$ cat src/rtl/gb_audio_i2s_tx.sv
`default_nettype none
// ============================================================================
// gb_audio_i2s_tx
// Mixes four sound channels with NR51/NR50 into 24-bit words and sends them as I2S.
// Revision: 1.0
// ============================================================================
module gb_audio_i2s_tx #(
  parameter int CLK_DIV = 1
) (
  input  logic       system_clock,
  input  logic       reset,
  input  logic [3:0] ch1_sample,
  input  logic [3:0] ch2_sample,
  input  logic [3:0] ch3_sample,
  input  logic [3:0] ch4_sample,
  input  logic [7:0] NR50,
  input  logic [7:0] NR51,
  input  logic [7:0] NR52,
  output logic       aud_bclk,
  output logic       aud_daclrck,
  output logic       aud_dacdat,
  output logic       sample_strobe
);

  localparam int               DIV_W    = (CLK_DIV > 1) ? $clog2(CLK_DIV) : 1;
  localparam logic [DIV_W-1:0] DIV_LAST = DIV_W'(CLK_DIV - 1);

  logic [DIV_W-1:0] div_q, div_d;
  logic             bclk_q, bclk_d;
  logic [5:0]       bit_q, bit_d;
  logic             lrck_q, lrck_d;
  logic             dat_q, dat_d;
  logic             strobe_q, strobe_d;
  logic [23:0]      left_q, left_d;
  logic [23:0]      right_q, right_d;

  logic             div_last;
  logic             fall;
  logic             wrap;
  logic [5:0]       bit_nxt;
  logic [4:0]       slot;
  logic [23:0]      slot_word;
  logic [5:0]       sum_l, sum_r;
  logic [8:0]       mix_l, mix_r;
  logic [23:0]      word_l, word_r;
  logic             unused_bits;

  assign unused_bits = ^{NR50[7], NR50[3], NR52[6:0]};

  function automatic logic [5:0] pan_sum(input logic [3:0] en,
                                         input logic [3:0] c1,
                                         input logic [3:0] c2,
                                         input logic [3:0] c3,
                                         input logic [3:0] c4);
    logic [5:0] s;
    s = 6'd0;
    if (en[0]) s = s + {2'b00, c1};
    if (en[1]) s = s + {2'b00, c2};
    if (en[2]) s = s + {2'b00, c3};
    if (en[3]) s = s + {2'b00, c4};
    return s;
  endfunction

  // Mixer: panned sum times (volume+1); at most 60*8 = 480, fits 9 bits.
  always_comb begin
    sum_l  = pan_sum(NR51[7:4], ch1_sample, ch2_sample, ch3_sample, ch4_sample);
    sum_r  = pan_sum(NR51[3:0], ch1_sample, ch2_sample, ch3_sample, ch4_sample);
    mix_l  = {3'b000, sum_l} * {5'b00000, ({1'b0, NR50[6:4]} + 4'd1)};
    mix_r  = {3'b000, sum_r} * {5'b00000, ({1'b0, NR50[2:0]} + 4'd1)};
    if (!NR52[7]) begin
      mix_l = 9'd0;
      mix_r = 9'd0;
    end
    word_l = {1'b0, mix_l, 14'd0};
    word_r = {1'b0, mix_r, 14'd0};
  end

  always_comb begin
    div_last  = (div_q == DIV_LAST);
    fall      = div_last & bclk_q;
    bit_nxt   = bit_q + 6'd1;
    wrap      = fall & (bit_q == 6'd63);
    slot      = bit_nxt[4:0];
    slot_word = bit_nxt[5] ? right_q : left_q;

    div_d     = div_last ? '0 : div_q + DIV_W'(1);
    bclk_d    = div_last ? ~bclk_q : bclk_q;
    bit_d     = bit_q;
    lrck_d    = lrck_q;
    dat_d     = dat_q;
    strobe_d  = wrap;
    left_d    = wrap ? word_l : left_q;
    right_d   = wrap ? word_r : right_q;

    // Slot 0 is always 0, so the stale word seen at the latch fall is harmless.
    if (fall) begin
      bit_d  = bit_nxt;
      lrck_d = bit_nxt[5];
      if (slot >= 5'd1 && slot <= 5'd24) begin
        dat_d = slot_word[5'd24 - slot];
      end else begin
        dat_d = 1'b0;
      end
    end
  end

  always_ff @(posedge system_clock or negedge reset) begin
    if (!reset) begin
      div_q    <= '0;
      bclk_q   <= 1'b0;
      bit_q    <= 6'd63;
      lrck_q   <= 1'b0;
      dat_q    <= 1'b0;
      strobe_q <= 1'b0;
      left_q   <= 24'd0;
      right_q  <= 24'd0;
    end else begin
      div_q    <= div_d;
      bclk_q   <= bclk_d;
      bit_q    <= bit_d;
      lrck_q   <= lrck_d;
      dat_q    <= dat_d;
      strobe_q <= strobe_d;
      left_q   <= left_d;
      right_q  <= right_d;
    end
  end

  assign aud_bclk      = bclk_q;
  assign aud_daclrck   = lrck_q;
  assign aud_dacdat    = dat_q;
  assign sample_strobe = strobe_q;

endmodule
`default_nettype wire
$ cat config.mk
export PLATFORM = ihp-sg13g2
export DESIGN_NAME = gb_audio_i2s_tx
export DESIGN_NICKNAME = d
export VERILOG_FILES = /design/src/rtl/gb_audio_i2s_tx.sv
export SDC_FILE = /design/constraint.sdc
export NUM_CORES = 1
export LEC_CHECK = 0
export BUFFER_PORTS_ARGS = -buffer_cell sg13g2_buf_4
export CAP_MARGIN = 20
export CORE_MARGIN = 25
export CORE_UTILIZATION = 32
export CTS_BUF_LIST = sg13g2_buf_4 sg13g2_buf_8 sg13g2_buf_16
export CTS_CLUSTER_DIAMETER = 50
export DETAILED_ROUTE_END_ITERATION = 10
export SLEW_MARGIN = 30
export SYNTH_ARGS = -nofsm -noshare
export SYNTH_HDL_FRONTEND = slang
export SYNTH_SLANG_ARGS = --single-unit
$ cat constraint.sdc
create_clock -name system_clock -period 4.1 [get_ports system_clock]
set_clock_uncertainty 0.15 [all_clocks]
set_input_delay 0.205 -clock system_clock [delete_from_list [all_inputs] [get_ports system_clock]]
set_output_delay 0.205 -clock system_clock [all_outputs]
set_load 0.01 [all_outputs]
# After elaboration in Yosys (flattened, before gate mapping)
# Index checks and enable logic that the tools add are counted.
[op_classes]
magnitude_cmp = 3
n_mul = 2
muxes = 15
n_bitwise = 4
n_eq_ne = 1
addsub = 11
reduce_logical = 1
[ops]
columns = ["operator", "n"]
rows = [
  ["$add 6x4->6", 6],
  ["$mux 6", 6],
  ["$mux 23", 1],
  ["$mul 6x4->9", 2],
  ["$mux 9", 2],
  ["$add 3x1->4 const B", 2],
  ["$mux 4", 2],
  ["$add 6x1->6 const B", 1],
  ["$eq 6x6->1 const B", 1],
  ["$lt 5x6->1 const B", 1],
  ["$bmux 1 s5", 1],
  ["$ge 5x1->1 const B", 1],
  ["$le 5x5->1 const B", 1],
  ["$sub 5x5->5 const A", 1],
  ["$mux 1", 3],
  ["$and 1x1->1", 2],
  ["$not 1->1", 2],
  ["$add 1x1->1 const B", 1],
  ["$logic_and 1x1->1", 1],
]
[totals]
output_inout_bits = 4
wordCells = 45
reg_bits = 29

# Logic depth before layout (Yosys ltp)
# Gate-level depths: netlist (run 1).
[depth]
ltp_word = 9
depth_mapped = 24

# Least setup slack after synthesis (run 1)
# OpenSTA, ideal clock, no wires.
[synth_timing]
path_kind = "in2reg"
startpoint = "in ch2_sample[0]"
endpoint = "reg left_q[20]"
arrival_ns = 2.855
slack_ns = 0.969
cell_stages = 22
setup_ns = 0.126
path_cell_list = "buf_4 -> and2_1 -> buf_4 -> mux2_1 -> a221oi_1 -> buf_4 -> or2_2 -> a22oi_1 -> a21o_1 -> a221oi_1 -> buf_4 -> nand2_2 -> a221oi_1 -> buf_4 -> or2_1 -> buf_2 -> nor2_1 -> a221oi_1 -> a221oi_1 -> nor2_1 -> xnor2_1 -> o21ai_1"
[synth_between]
elab_chain_cells = 8
[synth_rtl]
columns = ["element", "line_no", "source"]
rows = [
  ["from (decl)", "13", "input logic [3:0] ch2_sample,"],
  ["$add 6x4->6 (*)", "58", "if (en[1]) s = s + {2'b00, c2};"],
  ["$mux 6 (*)", "58", ""],
  ["$add 6x4->6", "59", "if (en[2]) s = s + {2'b00, c3};"],
  ["$mux 6 (*)", "59", ""],
  ["$add 6x4->6", "60", "if (en[3]) s = s + {2'b00, c4};"],
  ["$mux 6 (*)", "60", ""],
  ["$mul 6x4->9 (*)", "68", "mix_l = {3'b000, sum_l} * {5'b00000, ({1'b0, NR50[6:4]} + 4'd1)};"],
  ["$mux 9 (*)", "70", "if (!NR52[7]) begin"],
  ["to (signal assigned)", "124", "left_q <= left_d;"],
  ["to (decl)", "34", "logic [23:0] left_q, left_d;"],
]
# Every way passes the cells marked *; elsewhere a longest branch is shown, timed or not.
# A chain may end at the register's enable or synchronous reset.

# Final worst setup path (run 1)
[layout_timing]
startpoint = "in ch2_sample[0]"
endpoint = "reg right_q[21]"
[layout_between]
elab_chain_cells = 8
[layout_rtl]
columns = ["element", "line_no", "source"]
rows = [
  ["$add 6x4->6 (*)", "58", ""],
  ["$mux 6 (*)", "58", ""],
  ["$add 6x4->6", "59", ""],
  ["$mux 6 (*)", "59", ""],
  ["$add 6x4->6", "60", ""],
  ["$mux 6 (*)", "60", ""],
  ["$mul 6x4->9 (*)", "69", "mix_r = {3'b000, sum_r} * {5'b00000, ({1'b0, NR50[2:0]} + 4'd1)};"],
  ["$mux 9 (*)", "70", ""],
  ["to (signal assigned)", "125", "right_q <= right_d;"],
  ["to (decl)", "35", "logic [23:0] right_q, right_d;"],
]
# Marked as above.

==> qor.yml, run 1 <==
clock_network:
  postCtsSetupBuffers: 0
  cts_htree_levels: 2
  root_buffer: "buf_8"
  cts_hold_buf: 0
  cts_resized: 0
  clk_latency_ns: 0.14
  cts_buffers: 5
  clock-sinks: 28
  cts_buffer_depth: 2
  cts.clk_slew.worst_paths_ns: 0.03
  cts_tree: "done"
logic_synthesis:
  synth_area_mm2: 0.0101
  ys_seq_elements: 28
  syn_inst: 900
  syn_nets: 942
  syn_avg_cell_area_um2: 11.3
  yosysUniqueCellTypes: 37
  synth_seq_area_share: 0.135
  ys_warn_count: 1
die:
  rows: 46
  fp.coreArea_mm2: 0.0308
  dieArea_mm2: 0.0520
  fp.dieH_um: 228
  ioPinCount: 46
  start_util: 0.329
  tap_cells: 0
  die_x_um: 228
sta:
  final.setup.tns_ns: 0
  max_slew_margin: 0.814
  final_critical_path_setup_slack_ns: 0.440
  tightest_slew_ns: 0.467
  min_period_over_period: 0.893
  rsz0062_at_grt: "no"
  fmax_mhz: 273
  drv_fanout: 0
  drv_slew: 0
  setup_violations: 0
  hold_viol_final: 0
  layout_min_cycle_time_ns: 3.66
placed_design:
  dp_slack_ns: 0.316
  gp_congestion: 0.484
  dp_hpwl_um: 17300
  portBuffers: 36
outcome:
  status: "complete, no violations"
cells_and_area:
  final_common_cell: "nand2_1"
  mostFrequentLayoutCells: "103 x nand2_1, 78 x o21ai_1, 70 x buf_1"
  fin_util: 0.339
  multiInputGateArea_mm2: 0.00777
  post_route_cells_drive_above_1_share: 0.0600
  nets: 960
  syn_to_final_growth_pct: 3.13
  regArea_mm2: 0.00137
  n_antenna_cell: 0
  fillers: 2107
grt:
  grt_max_degree: 9
  grt_pass1_wl_um: 35600
  antenna_found_initial: 0
  track_usage: 0.0540
  grt_overflow: 0
  grt_pass1_vias: 6297
routing:
  drt-pass1-iter-count: 4
  vias: 6221
  ant_nets: 0
  routed_via_density: 6.79
  wire_per_inst_um: 23.0
  first_iter_violations: 348
  drc_errors: 0
  routed_wl_um: 21100
setup_path:
  end_kind: "flop"
  cp.arrival_ns: 3.52
  regToRegEndpoint: "left_q[22]$_DFFE_PN0P_"
  r2r_start: "bit_q[1]$_DFFE_PN1P_"
  worstPathRequired_ns: 3.96
  crit_fanout: 8
  reg2regPathDepth: 11
  reg2reg_setup_slack_ns: 2.10
  criticalPathCategory: "in2reg"
  crit_path_start_kind: "primary input"
pwr:
  power_density_mw_per_mm2: 119
  irDropWorstVdd_mv: 1.89
  finalPower_uw: 1250
  p_leak_uw: 1.30
hold_path:
  hp-class: "in2async"
flow_run:
  maxCapViolCount: 0
==> cells in the mapped netlist, drive strengths merged <==
cell type	count	area (um2)
dfrbpq	28	1370
and2	28	254
nand2b	19	178
a22oi	19	206
or3	10	127
and4	11	160
or4	9	131
xnor2	30	435
mux2	28	508
nor4	21	240
a21oi	60	561
inv	29	158
nand4	28	305
or2	13	120
buf	95	831
nand3b	9	114
nand3	52	472
mux4	3	114
and3	12	152
xor2	9	131
nor2	66	483
o21ai	78	708
a221oi	42	610
a21o	31	394
nor2b	22	200
nand2	109	813
nor3	39	361
==> power breakdown <==
part | switching (uW) | internal, uW | total [uW]
Clock | 59.3 | 90.0 | 150
Sequential | 13.4 | 418 | 432
Combinational | 398 | 268 | 666
Total | 470 | 776 | 1250
==> worst max-delay path: stages <==
cell and delay, ns:
buf_4 0.09, a21o_1 0.15, a21o_1 0.20, mux2_1 0.19, a221oi_1 0.29, buf_1 0.17
buf_1 0.17, nand2b_1 0.11, a21oi_1 0.07, nor4_1 0.20, a21oi_1 0.19, o21ai_1 0.26
nor2_1 0.08, a221oi_1 0.34, a221oi_1 0.17, nor3_1 0.31, a221oi_1 0.14, nor2_1 0.12
a221oi_1 0.09
==> per-stage QoR <==
step / hold slack [ns] / cells / area (um2)
after detailed placement: 0.129 / 911 / 10300
after CTS: 0.103 / 916 / 10500
after global placement: 0.130 / 911 / 10300
final: 0.106 / 916 / 10500
after floorplan: 0.110 / 900 / 10100
after global routing: 0.114 / 916 / 10500
==> per-layer routing <==
layer   share of wire  GRT usage  wire, um  up-vias
Metal1              -          -         -     3288
Metal2           0.52      0.134     11000     2788
Metal3           0.44     0.0870      9350      145
Metal4          0.036          0       761        0
Metal5              0          0         0        -
==> cell families after synthesis <==
family          share of synthesized area
xor+xnor                           0.0559
mux                                0.0614
compound gates                      0.244
flops                               0.135
buf+inv                            0.0976
simple gates                        0.405
==> sequential cells by signal, indices dropped and copies added, names as in the netlist <==
register,cells
aud_bclk,1
aud_dacdat,1
aud_daclrck,1
bit_q,6
left_q,9
right_q,9
sample_strobe,1
==> worst max path at each step <==
stage                              from                      end  slack [ns]  cells after the start
final                     ch2_sample[0]  right_q[21]$_DFFE_PN0P_        0.44                     19
after global routing      ch2_sample[0]  right_q[21]$_DFFE_PN0P_        0.05                     19
after CTS                 ch2_sample[0]  right_q[21]$_DFFE_PN0P_        0.46                     19
after detailed placement  ch2_sample[0]  right_q[21]$_DFFE_PN0P_        0.32                     18
after global placement    ch2_sample[0]  right_q[21]$_DFFE_PN0P_        0.35                     17
after floorplan           ch2_sample[0]   left_q[20]$_DFFE_PN0P_        0.97                     22
==> cell type report <==
type | instances | share of cell area
Multi-Input combinational cell | 748 | 0.744
Clock buffer | 5 | 0.0113
Sequential cell | 28 | 0.131
Inverter | 29 | 0.0151
Timing Repair Buffer | 106 | 0.0986
No activity file was read; power rests on OpenSTA's default activity.
==> inputs of run 2 (changes only) <==
--- a/config.mk
+++ b/config.mk
@@ -6,9 +6,8 @@
 export NUM_CORES = 1
 export LEC_CHECK = 0
 export BUFFER_PORTS_ARGS = -buffer_cell sg13g2_buf_4
-export CAP_MARGIN = 20
 export CORE_MARGIN = 25
-export CORE_UTILIZATION = 32
+export CORE_UTILIZATION = 35
 export CTS_BUF_LIST = sg13g2_buf_4 sg13g2_buf_8 sg13g2_buf_16
 export CTS_CLUSTER_DIAMETER = 50
 export DETAILED_ROUTE_END_ITERATION = 10
==> qor.yml, run 2 (same netlist as run 1, synthesis figures left out) <==
setup_path:
  criticalPathCategory: "in2reg"
  end_kind: "flop"
  cp.arrival_ns: 3.48  # -0.04 ns
  worstPathRequired_ns: 3.96  # about the same
  reg2regPathDepth: 10  # -1
  crit_path_start_kind: "primary input"
  critPathSlowestCell: "a221oi_1"
  cp.depth: 18  # -1
  crit_fanout: 7  # -1
  critPathMaxStageDelay_ns: 0.36  # +0.02 ns
  crit_path_cell_trace: "buf_4, and2_1, mux2_1, a221oi_1, buf_1, nand3_1, and4_1, nor4_1, a21o_1, nand2_1, o21ai_1, xnor2_1, mux2_1, and4_1, a221oi_1, nor2_1, xnor2_1, o21ai_1"
  cp_top_family: "simple AND/OR/NAND/NOR gates"
  path_buf_inv: 2  # -1
pwr:
  p_leak_uw: 1.14  # -13%
  finalPower_uw: 1260  # +0.99%
  irDropWorstVdd_mv: 1.57  # -17%
  power_density_mw_per_mm2: 121  # +0.95%
sta:
  tightest_slew_ns: 0.439  # -0.0277 ns
  final.setup.tns_ns: 0  # unchanged
  rsz0062_at_grt: "no"
  setup_violations: 0  # unchanged
  layout_min_cycle_time_ns: 3.61  # -0.0466 ns
  drv_slew: 0  # unchanged
  drv_fanout: 0  # unchanged
  fmax_mhz: 277  # +1.3%
  min_period_over_period: 0.881  # -0.0114
  max_slew_margin: 0.825  # +0.0110
  hold_viol_final: 0  # unchanged
grt:
  grt_overflow: 0  # unchanged
  grt_max_degree: 9  # unchanged
  grt_pass1_vias: 6166  # -2.1%
  track_usage: 0.0598  # +0.00579
  antenna_found_initial: 0  # unchanged
  grt_pass1_wl_um: 36300  # +2.1%
routing:
  drc_errors: 0  # unchanged
  routed_wl_um: 21800  # +3.2%
  routed_via_density: 6.96  # +2.4%
  wl_metal3_um: 9540  # +2.0%
  wl_metal4_um: 746  # -2.0%
  ant_nets: 0  # unchanged
  wire_per_inst_um: 23.8  # +3.2%
  vias: 6371  # +2.4%
  first_iter_violations: 366  # +5.2%
  drt-pass1-iter-count: 4  # unchanged
  wl_metal2_um: 11500  # +4.6%
die:
  fp.dieH_um: 220  # -3.4%
  tap_cells: 0  # unchanged
  fp.coreArea_mm2: 0.0282  # -8.5%
  dieArea_mm2: 0.0485  # -6.7%
  start_util: 0.360  # +0.0306
  die_x_um: 220  # -3.4%
  rows: 44  # -4.3%
  ioPinCount: 46  # unchanged
cells_and_area:
  post_route_cells_drive_above_1_share: 0.0622  # +0.00218
  n_antenna_cell: 0  # unchanged
  finalInstanceArea_mm2: 0.0105  # about the same
  top_regs: "left_q: 9 flops, right_q: 9 flops, bit_q: 6 flops"
  nets: 960  # unchanged
  syn_to_final_growth_pct: 3.17  # about the same
  fillers: 1908  # -9.4%
  mostFrequentLayoutCells: "103 x nand2_1, 78 x o21ai_1, 68 x buf_1"
  final_common_cell: "nand2_1"
clock_network:
  cts_buffer_depth: 2  # unchanged
  cts_resized: 0  # unchanged
  cts.clk_slew.worst_paths_ns: 0.03  # about the same
  postCtsSetupBuffers: 0  # unchanged
  clk_latency_ns: 0.14  # about the same
  cts_tree: "done"
  cts_buffers: 5  # unchanged
  root_buffer: "buf_8"
  clock-sinks: 28  # unchanged
  cts_hold_buf: 0  # unchanged
  cts_htree_levels: 2  # unchanged
flow_run:
  maxCapViolCount: 0  # unchanged
placed_design:
  dp_hpwl_um: 17900  # +2.9%
  portBuffers: 36  # unchanged
  placed_cell_area_mm2: 0.0103  # about the same
  gp_congestion: 0.502  # +3.6%
hold_path:
  hp-class: "in2async"
outcome:
  status: "complete, no violations"
==> run 2: stage by stage <==
| step | std cells | utilization | hold slack (ns) | setup slack [ns] |
|---|---|---|---|---|
| after CTS | 916 | 0.371 | 0.0962 | 0.491 |
| after global placement | 911 | 0.367 | 0.126 | 0.423 |
| after global routing | 916 | 0.371 | 0.0920 | 0.0992 |
| after detailed placement | 911 | 0.367 | 0.136 | 0.346 |
| final | 916 | 0.371 | 0.101 | 0.487 |
| after floorplan | 900 | - | 0.110 | 0.969 |
==> run 2: report_power, final <==
part	switching [uW]	internal [uW]
combinational	407	270
sequential	14.9	418
clock	59.3	90.0
==> run 2: cell type report <==
cell class                      count  area [um2]  share of cell area
Multi-Input combinational cell    748        7770               0.744
Timing Repair Buffer              106        1030              0.0989
Clock buffer                        5         118              0.0113
Inverter                           29         158              0.0151
Sequential cell                    28        1370               0.131
==> run 2: metal layers <==
metal	vias up	global-route usage	part of all wire
Metal1	3284	-	-
Metal4	0	0	0.034
Metal3	157	0.0931	0.44
Metal2	2930	0.152	0.53
Metal5	-	0	0
==> run 2: final timing paths <==
path,from,end,slack (ns)
max in group asynchronous,reset,right_q[21]$_DFFE_PN0P_,3.20
max,ch1_sample[0],left_q[20]$_DFFE_PN0P_,0.49
min,reset,left_q[15]$_DFFE_PN0P_,0.10
max reg2reg,bit_q[0]$_DFFE_PN1P_,left_q[22]$_DFFE_PN0P_,2.19
min reg2reg,left_q[18]$_DFFE_PN0P_,left_q[18]$_DFFE_PN0P_,0.14
min in group system_clock,NR52[7],right_q[14]$_DFFE_PN0P_,0.10
==> inputs of run 3 (changes only) <==
--- a/config.mk
+++ b/config.mk
@@ -6,8 +6,9 @@
 export NUM_CORES = 1
 export LEC_CHECK = 0
 export BUFFER_PORTS_ARGS = -buffer_cell sg13g2_buf_4
+export CAP_MARGIN = 40
 export CORE_MARGIN = 25
-export CORE_UTILIZATION = 35
+export CORE_UTILIZATION = 45
 export CTS_BUF_LIST = sg13g2_buf_4 sg13g2_buf_8 sg13g2_buf_16
 export CTS_CLUSTER_DIAMETER = 50
 export DETAILED_ROUTE_END_ITERATION = 10
==> qor.yml, run 3 (same netlist as run 1, synthesis figures left out) <==
outcome:
  status: "complete, no violations"
grt:
  grt_pass1_wl_um: 36200  # -0.36%
  antenna_found_initial: 0  # unchanged
  grt_pass1_vias: 6321  # +2.5%
  grt_max_degree: 9  # unchanged
  track_usage: 0.0720  # +0.0122
  grt_overflow: 0  # unchanged
placed_design:
  portBuffers: 36  # unchanged
  gp_congestion: 0.487  # -3.0%
  placed_cells_incl_taps: 907  # -0.44%
  dp_hpwl_um: 17400  # -2.8%
die:
  tap_cells: 0  # unchanged
  dieArea_mm2: 0.0400  # -17%
  fp.dieH_um: 200  # -9.1%
  fp.coreArea_mm2: 0.0220  # -22%
  start_util: 0.461  # +0.101
  die_x_um: 200  # -9.1%
  rows: 39  # -11%
  ioPinCount: 46  # unchanged
cells_and_area:
  post_route_cells_drive_above_1_share: 0.0614  # -0.000824
  final_common_cell: "nand2_1"
  mostFrequentLayoutCells: "103 x nand2_1, 78 x o21ai_1, 65 x nor2_1, 65 x buf_1, 57 x a21oi_1"
  syn_to_final_growth_pct: 2.86
  regArea_mm2: 0.00137  # unchanged
  top_regs: "left_q: 9 flops, right_q: 9 flops, bit_q: 6 flops"
  nets: 956  # -0.42%
  fillers: 1445  # -24%
  n_antenna_cell: 0  # unchanged
  stdcell_count: 912  # -0.44%
  multiInputGateArea_mm2: 0.00777  # unchanged
sta:
  fmax_mhz: 269  # -2.7%
  min_period_over_period: 0.906  # +0.0243
  max_slew_margin: 0.786  # -0.0387
  layout_min_cycle_time_ns: 3.71  # +0.0998 ns
  drv_slew: 0  # unchanged
  hold_viol_final: 0  # unchanged
  tightest_slew_ns: 0.536  # +0.0969 ns
  drv_fanout: 0  # unchanged
  setup_violations: 0  # unchanged
  final.setup.tns_ns: 0  # unchanged
  rsz0062_at_grt: "no"
setup_path:
  crit_fanout: 7  # unchanged
  criticalPathCategory: "in2reg"
  critPathMaxStageDelay_ns: 0.35  # about the same
  critPathSlowestCell: "a221oi_1"
  cpMostUsedCell: "a221oi_1"
  crit_path_cell_trace: "buf_4, a21o_1, a21o_1, mux2_1, a221oi_1, buf_1, buf_1, nand2b_1, a21oi_1, nor4_1, a21oi_1, o21ai_1, nor2_1, a221oi_1, a221oi_1, nor3_1, a221oi_1, nor2_1, a221oi_1"
  path_buf_inv: 3  # +1
  worstSetupStartpoint: "ch1_sample[0]"
  crit_path_start_kind: "primary input"
  cp_top_family: "compound AO/OA/AOI/OAI gates"
  end_kind: "flop"
  reg2reg_setup_slack_ns: 2.04  # -0.15 ns
  worstPathRequired_ns: 3.96  # about the same
  cp.arrival_ns: 3.58  # +0.10 ns
  r2r_start: "bit_q[0]$_DFFE_PN1P_"
routing:
  first_iter_violations: 364  # -0.55%
  drc_errors: 0  # unchanged
  drt-pass1-iter-count: 5  # +1
  vias: 6357  # -0.22%
  routed_via_density: 6.97  # +0.22%
  ant_nets: 0  # unchanged
  wire_per_inst_um: 23.3  # -2.0%
  routed_wl_um: 21300  # -2.4%
pwr:
  p_leak_uw: 0.749  # -34%
  finalPower_uw: 1260  # -0.32%
  irDropWorstVdd_mv: 2.62  # +67%
  power_density_mw_per_mm2: 121  # about the same
clock_network:
  cts_hold_buf: 0  # unchanged
  clock-sinks: 28  # unchanged
  cts_buffer_depth: 2  # unchanged
  cts_resized: 0  # unchanged
  clk_latency_ns: 0.14  # about the same
  cts_tree: "done"
  cts_htree_levels: 2  # unchanged
  cts.clk_slew.worst_paths_ns: 0.03  # about the same
  root_buffer: "buf_8"
  cts_buffers: 5  # unchanged
  postCtsSetupBuffers: 0  # unchanged
flow_run:
  maxCapViolCount: 0  # unchanged
hold_path:
  hp-class: "in2reg"
  min-delay-start: "NR52[7]"
==> run 3: cell count changes in the layout (fill, tap and decap cells not counted), sizes merged <==
cell  change
buf       -4
==> run 3: power by group <==
group,switching [uW],internal (uW)
Combinational,407,268
Clock,59.3,90.0
Sequential,13.4,418
==> run 3: worst paths after layout <==
path | endpoint | cells after the start
max in group asynchronous | right_q[16]$_DFFE_PN0P_ | 3
setup reg to reg | left_q[22]$_DFFE_PN0P_ | 11
hold reg to reg | left_q[19]$_DFFE_PN0P_ | 2
setup / recovery | right_q[21]$_DFFE_PN0P_ | 19
hold / removal | right_q[14]$_DFFE_PN0P_ | 3
min in group asynchronous | aud_daclrck$_DFFE_PN0P_ | 1
==> run 3: layer usage <==
| layer | track usage | up-vias | wire, um |
|---|---|---|---|
| Metal1 | - | 3285 | - |
| Metal2 | 0.180 | 2925 | 10900 |
| Metal3 | 0.115 | 145 | 9570 |
| Metal4 | 0 | 2 | 758 |
| Metal5 | 0 | - | 12 |
==> run 3: cell type report <==
cell class	instances	share of cell area
Sequential cell	28	0.132
Multi-Input combinational cell	748	0.746
Clock buffer	5	0.0113
Inverter	29	0.0151
Timing Repair Buffer	102	0.0962
==> run 3: worst register-to-register path, delay by kind of cell, from the launching register on <==
kind                   cells  stage delay, ns
AO/OA/AOI/OAI              1            0.08
buffers and inverters      2            0.30
AND/OR/NAND/NOR            8            1.17
flip-flops                 1            0.24
==> run 3: per-stage QoR <==
stage | instance area [um2] | setup WS [ns] | util | hold WS, ns
after floorplan | 10100 | 0.969 | - | 0.110
after global placement | 10300 | 0.341 | 0.468 | 0.128
after detailed placement | 10300 | 0.270 | 0.468 | 0.132
after CTS | 10400 | 0.418 | 0.474 | 0.0878
after global routing | 10400 | 0.0214 | 0.474 | 0.0945
final | 10400 | 0.387 | 0.474 | 0.0944
